**config.mk**
```make
export PLATFORM = ihp-sg13g2
export DESIGN_NAME = bit_stream_serializer_flat
export DESIGN_NICKNAME = d
export VERILOG_FILES = /design/src/rtl/bit_stream_serializer_pkg.sv /design/src/rtl/bit_stream_serializer_if.sv /design/src/rtl/bit_stream_serializer_hold_reg.sv /design/src/rtl/bit_stream_serializer.sv /design/src/flat_wrapper.sv
export SDC_FILE = /design/constraint.sdc
export NUM_CORES = 1
export LEC_CHECK = 0
export BUFFER_PORTS_ARGS = -buffer_cell sg13g2_buf_1
export CAP_MARGIN = 10
export CORE_UTILIZATION = 56
export DETAILED_ROUTE_END_ITERATION = 10
export MAX_ROUTING_LAYER = Metal4
export PLACE_DENSITY = 0.83
export SYNTH_ARGS = -nofsm -noshare
export SYNTH_HDL_FRONTEND = slang
export SYNTH_HIERARCHICAL = 1
export SYNTH_SLANG_ARGS = --single-unit
```
**constraint.sdc**
```tcl
create_clock -name clk -period 1.7 [get_ports clk]
set_clock_uncertainty 0.1 [all_clocks]
set_input_delay 0.17 -clock clk [delete_from_list [all_inputs] [get_ports clk]]
set_output_delay 0.17 -clock clk [all_outputs]
set_load 0.02 [all_outputs]
```
**src/rtl/bit_stream_serializer_pkg.sv**
```systemverilog
// Shared types and constants for the bit stream serializer.
// Latency: n/a (declarations only).
// Backpressure: n/a.
package serializer_pkg;

    typedef enum logic {
        ST_IDLE  = 1'b0,
        ST_SHIFT = 1'b1
    } state_t;

    localparam int DEFAULT_WIDTH = 8;
    localparam int FRAME_CNT_W   = 16;

endpackage

```
**src/rtl/bit_stream_serializer_if.sv**
```systemverilog
// Parallel word handshake into the serializer (valid/ready).
// Latency: n/a (wiring only).
// Backpressure: sink deasserts in_ready; source holds in_data while stalled.
interface bit_stream_serializer_if
    import serializer_pkg::*;
#(
    parameter int WIDTH = DEFAULT_WIDTH
);

    logic [WIDTH-1:0] in_data;
    logic             in_valid;
    logic             in_ready;

    modport master (output in_data, output in_valid, input in_ready);
    modport slave  (input in_data, input in_valid, output in_ready);

endinterface

```
**src/rtl/bit_stream_serializer_hold_reg.sv**
```systemverilog
// One-entry holding register that parks the next word while the shifter is busy.
// Latency: written word is visible on hold the cycle after wr.
// Backpressure: hold_full tells the owner to stop accepting words.
module ser_hold_reg
    import serializer_pkg::*;
#(
    parameter int WIDTH = DEFAULT_WIDTH
) (
    input  logic             clk,
    input  logic             rst,
    input  logic             clr,
    input  logic             wr,
    input  logic             rd_clr,
    input  logic [WIDTH-1:0] wr_dat,
    output logic [WIDTH-1:0] hold,
    output logic             hold_full
);

    // Abort clears the entry; a write in the same cycle as a read keeps it full.
    always_ff @(posedge clk) begin
        if (!rst) begin
            hold      <= '0;
            hold_full <= 1'b0;
        end else if (clr) begin
            hold      <= '0;
            hold_full <= 1'b0;
        end else if (wr) begin
            hold      <= wr_dat;
            hold_full <= 1'b1;
        end else if (rd_clr) begin
            hold_full <= 1'b0;
        end
    end

endmodule

```
**src/rtl/bit_stream_serializer.sv**
```systemverilog
// Parallel-to-serial stage: WIDTH-bit words out one bit per clock, idle fill otherwise.
// Latency: first bit one cycle after the accepting edge; a word spans WIDTH cycles.
// Backpressure: in_ready drops while the hold slot is full, in reset, or during flush.
module bit_stream_serializer
    import serializer_pkg::*;
#(
    parameter int WIDTH     = DEFAULT_WIDTH,
    parameter bit MSB_FIRST = 1'b1,
    parameter bit IDLE_BIT  = 1'b0
) (
    input  logic                   clk,
    input  logic                   rst,
    bit_stream_serializer_if.slave in_if,
    input  logic                   flush,
    output logic                   ser_out,
    output logic                   ser_active,
    output logic                   frame_last,
    output logic [FRAME_CNT_W-1:0] frame_count
);

    localparam int             CNT_W    = (WIDTH > 1) ? $clog2(WIDTH) : 1;
    localparam logic [CNT_W-1:0] CNT_LAST = CNT_W'(WIDTH - 1);

    state_t                 state, state_nxt;
    logic [WIDTH-1:0]       sh, sh_nxt;
    logic [CNT_W-1:0]       cnt, cnt_nxt;
    logic [FRAME_CNT_W-1:0] frame_count_q;
    logic [WIDTH-1:0]       hold;
    logic                   hold_full;
    logic                   hold_wr;
    logic                   hold_rd;
    logic                   xfer;
    logic                   last_bit;
    logic                   load_pt;

    assign in_if.in_ready = rst && !hold_full && !flush;
    assign xfer           = in_if.in_valid && in_if.in_ready;
    assign last_bit       = (state == ST_SHIFT) && (cnt == CNT_LAST);
    // A new word may enter the shifter when idle or as the last bit leaves.
    assign load_pt        = (state == ST_IDLE) || last_bit;

    ser_hold_reg #(.WIDTH(WIDTH)) u_hold (
        .clk       (clk),
        .rst       (rst),
        .clr       (flush),
        .wr        (hold_wr),
        .rd_clr    (hold_rd),
        .wr_dat    (in_if.in_data),
        .hold      (hold),
        .hold_full (hold_full)
    );

    // State, shifter and bit index registers.
    always_ff @(posedge clk) begin
        if (!rst) begin
            state <= ST_IDLE;
            sh    <= '0;
            cnt   <= '0;
        end else begin
            state <= state_nxt;
            sh    <= sh_nxt;
            cnt   <= cnt_nxt;
        end
    end

    // Next-state: flush abort, word load (hold first), or shift advance.
    always_comb begin
        state_nxt = state;
        sh_nxt    = sh;
        cnt_nxt   = cnt;
        hold_wr   = 1'b0;
        hold_rd   = 1'b0;
        if (flush) begin
            state_nxt = ST_IDLE;
            sh_nxt    = '0;
            cnt_nxt   = '0;
        end else if (load_pt) begin
            cnt_nxt = '0;
            if (hold_full) begin
                sh_nxt    = hold;
                hold_rd   = 1'b1;
                hold_wr   = xfer;
                state_nxt = ST_SHIFT;
            end else if (xfer) begin
                sh_nxt    = in_if.in_data;
                state_nxt = ST_SHIFT;
            end else begin
                state_nxt = ST_IDLE;
            end
        end else begin
            sh_nxt  = MSB_FIRST ? (sh << 1) : (sh >> 1);
            cnt_nxt = cnt + CNT_W'(1);
            hold_wr = xfer;
        end
    end

    // Completed-word counter; an aborted last bit does not count.
    always_ff @(posedge clk) begin
        if (!rst) begin
            frame_count_q <= '0;
        end else if (last_bit && !flush) begin
            frame_count_q <= frame_count_q + FRAME_CNT_W'(1);
        end
    end

    assign ser_out     = (state == ST_SHIFT) ? (MSB_FIRST ? sh[WIDTH-1] : sh[0]) : IDLE_BIT;
    assign ser_active  = (state == ST_SHIFT);
    assign frame_last  = last_bit;
    assign frame_count = frame_count_q;

endmodule

```
**src/flat_wrapper.sv**
```systemverilog
// flat-port wrapper written by rule: the top's interface ports become plain ports
module bit_stream_serializer_flat import serializer_pkg::*;
#(
    parameter int WIDTH     = DEFAULT_WIDTH,
    parameter bit MSB_FIRST = 1'b1,
    parameter bit IDLE_BIT  = 1'b0
)
  (clk, rst, flush, ser_out, ser_active, frame_last, frame_count, in_if_in_data, in_if_in_valid, in_if_in_ready);
  bit_stream_serializer_if #(.WIDTH(WIDTH)) in_if_i ();
  input  logic clk;
  input  logic rst;
  input  logic flush;
  output logic ser_out;
  output logic ser_active;
  output logic frame_last;
  output logic [FRAME_CNT_W-1:0] frame_count;
  input wire logic [$bits(in_if_i.in_data)-1:0] in_if_in_data;
  input wire logic [$bits(in_if_i.in_valid)-1:0] in_if_in_valid;
  output wire logic [$bits(in_if_i.in_ready)-1:0] in_if_in_ready;
  assign in_if_i.in_data = in_if_in_data;
  assign in_if_i.in_valid = in_if_in_valid;
  assign in_if_in_ready = in_if_i.in_ready;
  bit_stream_serializer #(.WIDTH(WIDTH), .MSB_FIRST(MSB_FIRST), .IDLE_BIT(IDLE_BIT)) u_core (.clk(clk), .rst(rst), .in_if(in_if_i), .flush(flush), .ser_out(ser_out), .ser_active(ser_active), .frame_last(frame_last), .frame_count(frame_count));
endmodule
```
==> impl_summary.log <==
INFO  metric synthTopCellsByArea = sg13g2_dfrbpq_1 51%, sg13g2_a21oi_1 4.9%, sg13g2_nor2_1 3.9%
INFO  metric timing.reg2reg.setup_slack = 0.26 ns
INFO  metric routed_length_per_instance = 18.5 microns
INFO  metric wp_data_required = 1.69 ns
INFO  metric fin_area = 4160 sq um
INFO  metric cts.htree.levels = 3
INFO  metric initialDrtViolationCount = 72
INFO  metric synthCells = 214
INFO  metric ctsRootBufferMaster = sg13g2_buf_4
INFO  metric cts.sink_count = 37
INFO  metric layout_worst_path_cycle_share = 0.848
INFO  metric num_vias = 1606
INFO  metric viasPerCell = 5.41
INFO  metric intPower = 1.40 mW
INFO  metric clockBufferDepth = 2
INFO  metric syn_to_final_growth = 18.0%
INFO  metric category_of_the_worst_setup_path_launch_point = flop
INFO  metric drv.max_cap_violation_count = 0
INFO  metric cts-resized-gates = 0
INFO  metric postRouteWirelength = 5.49 mm
INFO  metric initial_cell_density_of_the_core = 0.592
INFO  metric cts_buffers = 9
INFO  metric dieHeight = 114 microns
INFO  metric worst_setup_path_startpoint = u_core/cnt[0]
INFO  metric core_area = 5950 sq um
INFO  metric crit_path_end = u_core/frame_count[8]
INFO  metric synth_most_common_cell = sg13g2_dfrbpq_1
INFO  metric number_of_max_fanout_violations_in_the_final_report = 0
INFO  metric worst-slew-pin-transition = 0.278 ns
INFO  metric critPathMaxStageDelay = 0.31 ns
INFO  metric combPwrFrac = 0.035
INFO  metric clk_pin_slew_worst_paths = 0.04 ns
INFO  metric post-route-min-period = 1.44 ns
INFO  metric io_buffer_count = 31
INFO  metric antenna_found_initial = 0
INFO  metric cts_hold_repair.buffers = 0
INFO  metric yosys_warnings = 5
INFO  metric result_of_the_run = finished clean
INFO  metric finalCoreUtilization = 0.698
INFO  metric instance_area_after_placement = 4010 sq um
INFO  metric timing_hold_violations_final = 0
INFO  metric drtAntennaViolNets = 0
INFO  metric synthesis_stage_register_bit_count = 37
INFO  metric seqPwrFrac = 0.727
INFO  metric net-switching-power = 229 uW
INFO  metric crit_path_top_delay_cell = sg13g2_or4_1
INFO  metric grt_usage = 0.0878
INFO  metric overflow = 0
INFO  metric ys_dominant_reg_cell = sg13g2_dfrbpq_1
INFO  metric fraction_of_layout_cells_with_a_size_suffix_above_1 = 0.0471
INFO  metric die_x = 114 microns
INFO  metric fraction_of_post_synthesis_cell_area_in_the_top_cell_type_by_area = 0.514
INFO  metric drtPass1Iterations = 4
INFO  metric endpoint_kind = flop
INFO  metric finalPower = 1.63 mW
INFO  metric core.rowCount = 20
INFO  metric crit_type = flop to flop
INFO  metric crit_chain = nand4_1, or4_1, buf_1, or3_1, a21oi_1
INFO  metric fmax = 694 MHz
INFO  metric post-cts-setup-buffer-count = 0
INFO  metric clockPowerShare = 0.238
INFO  metric worst_slew_margin_rel = 0.889
INFO  metric place.detailed.hpwl = 4.33 mm
INFO  metric top_level_ports = 32
INFO  metric r2r_cell_count = 5
INFO  metric report.final.slew_viol_count = 0
INFO  metric rsz_0062_raised_after_global_routing = false
INFO  metric largest_net_degree_at_the_start_of_global_routing = 9
INFO  metric grt_pass1_wl = 9.06 mm
INFO  metric power_switching_share = 0.140
INFO  metric globalplace.congestion = 0.585
INFO  metric clkLatencyLatePin = 0.22 ns
INFO  metric nFillCells = 300
INFO  metric timing.rr.start = u_core/cnt[0]
INFO  metric critical_path.reg2reg.endpoint = u_core/frame_count[8]
INFO  metric ys_types = 30
INFO  metric setup-violations-final = 0
INFO  metric cellLeakagePower = 126 nW
INFO  metric vdd.ir_drop.worst = 0.00234 V
INFO  metric critPathMaxFanout = 8
INFO  metric tns = 0 ns
INFO  metric synth_top_cells_by_count = 37 x sg13g2_dfrbpq_1, 19 x sg13g2_a21oi_1, 19 x sg13g2_nor2_1
INFO  metric yosys.area.top_type = sg13g2_dfrbpq_1
INFO  metric tritoncts = done
INFO  metric multiInputGateArea = 1540 sq um
INFO  metric holdCritPathClass = primary input to flop
INFO  metric floorplan.tapcells = 0
INFO  metric vias_in_the_first_global_route = 1591
INFO  metric die-area = 13100 sq um
INFO  metric num_antenna_cells = 0
INFO  metric synth_area = 3520 sq um
INFO  metric number_of_remaining_drc_errors = 0
INFO  metric seq_area_frac_synth = 0.514
INFO  metric seq_area = 1810 sq um
INFO  metric p_per_area = 392 nW/um^2
INFO  metric worst_ep_arrival_time = 1.43 ns
INFO  metric fin_nets = 308
INFO  metric syn_avg_cell_area = 16.5 sq um
[layout make-up]
cell class | instances | area share
flip-flops and latches | 37 | 0.436
multi-input cells | 155 | 0.370
repair buffers | 46 | 0.0808
tie cells | 37 | 0.0646
clock buffers | 9 | 0.0314
inverters | 10 | 0.0135
clock inverters | 3 | 0.00393
[power by group through the flow]
stage / Combinational [mW] / Clock [mW] / Sequential [mW]
6_report: 0.0570 / 0.387 / 1.19
5_1_grt: 0.0657 / 0.439 / 1.18
4_1_cts: 0.0561 / 0.405 / 1.19
3_5_place_dp: 0.0559 / 0 / 1.20
3_3_place_gp: 0.0554 / 0 / 1.20
2_1_floorplan: 0.0365 / 0 / 1.20
[through the flow]
step / cells / setup WS, ns / hold WS [ns]
finish: 297 / 0.259 / 0.0394
CTS: 297 / 0.260 / 0.0312
global placement: 285 / 0.314 / 0.187
detailed placement: 285 / 0.286 / 0.194
global route: 297 / 0.171 / 0.0355
floorplan: 249 / 0.370 / 0.175
[flip-flops by register name (all words and copies together) (netlist names)]
| register | flops |
|---|---|
| u_core/u_hold/hold | 8 |
| u_core/sh | 8 |
| u_core/cnt | 3 |
| u_core/ser_active | 1 |
| u_core/frame_count | 16 |
| u_core/u_hold/hold_full | 1 |
[critical path: cells and delay by family, from the launching register on]
kind                   cells  cell delay, ns
flip-flops                 1            0.22
buffers and inverters      1            0.16
AO/OA/AOI/OAI              1            0.07
AND/OR/NAND/NOR            3            0.76
[worst min path at each step]
stage | cells past startpoint | startpoint | slack, ns | to
6_report | 3 | in_if_in_data[7] | 0.04 | u_core/u_hold/hold[7]
5_1_grt | 3 | in_if_in_data[4] | 0.04 | u_core/u_hold/hold[4]
4_1_cts | 3 | in_if_in_data[7] | 0.03 | u_core/u_hold/hold[7]
3_5_place_dp | 2 | u_core/cnt[2] | 0.19 | u_core/cnt[2]
3_3_place_gp | 2 | u_core/cnt[2] | 0.19 | u_core/cnt[2]
2_1_floorplan | 2 | u_core/cnt[2] | 0.17 | u_core/cnt[2]
[kinds of logic (layout without fill, tap and decap cells)]
| family | after synthesis | count (layout) | synth area share |
|---|---|---|---|
| muxes | 4 | 4 | 0.0206 |
| AOI/OAI and AO/OA | 37 | 37 | 0.105 |
| DFF | 37 | 37 | 0.514 |
| xor gates and xnor gates | 5 | 5 | 0.0206 |
| other | 2 | 37 | 0.00412 |
| and+or+nand+nor | 109 | 109 | 0.290 |
| buffers and inverters | 20 | 68 | 0.0453 |
[placed cells by master (no fill, tap or decap)]
| master | Yosys | routed |
|---|---|---|
| sg13g2_buf_1 | 7 | 45 |
| sg13g2_dfrbpq_1 | 37 | 37 |
| sg13g2_tiehi | 2 | 37 |
| sg13g2_nor2_1 | 19 | 19 |
| sg13g2_a21oi_1 | 19 | 19 |
| sg13g2_nor3_1 | 15 | 15 |
| sg13g2_inv_1 | 9 | 12 |
| sg13g2_nand2_1 | 12 | 12 |
| sg13g2_nand2b_1 | 11 | 11 |
| sg13g2_and2_1 | 11 | 11 |
| sg13g2_buf_4 | 2 | 9 |
| sg13g2_o21ai_1 | 9 | 9 |
| sg13g2_nor4_1 | 8 | 8 |
| sg13g2_a21o_1 | 8 | 8 |
| sg13g2_nor2b_1 | 8 | 8 |
| sg13g2_nand3_1 | 7 | 7 |
| sg13g2_or3_1 | 5 | 5 |
| sg13g2_nand3b_1 | 4 | 4 |
| sg13g2_xnor2_1 | 4 | 4 |
| sg13g2_mux2_1 | 4 | 4 |
| sg13g2_nand4_1 | 3 | 3 |
| sg13g2_and3_1 | 2 | 2 |
| sg13g2_inv_2 | 1 | 1 |
| sg13g2_xor2_1 | 1 | 1 |
| sg13g2_or4_1 | 1 | 1 |
| sg13g2_and4_1 | 1 | 1 |
| sg13g2_nor4_2 | 1 | 1 |
| sg13g2_buf_2 | 0 | 1 |
| sg13g2_nand2b_2 | 1 | 1 |
| sg13g2_a21oi_2 | 1 | 1 |
[routing by layer]
| layer | vias to the layer above | share of wire | wire [microns] | global-route usage |
|---|---|---|---|---|
| Metal4 | 0 | 0.010 | 57 | 0 |
| Metal5 | - | 0 | 0 | - |
| Metal1 | 891 | - | - | - |
| Metal3 | 16 | 0.41 | 2270 | 0.0981 |
| Metal2 | 699 | 0.58 | 3160 | 0.162 |
No activity file was read; power rests on OpenSTA's default activity.
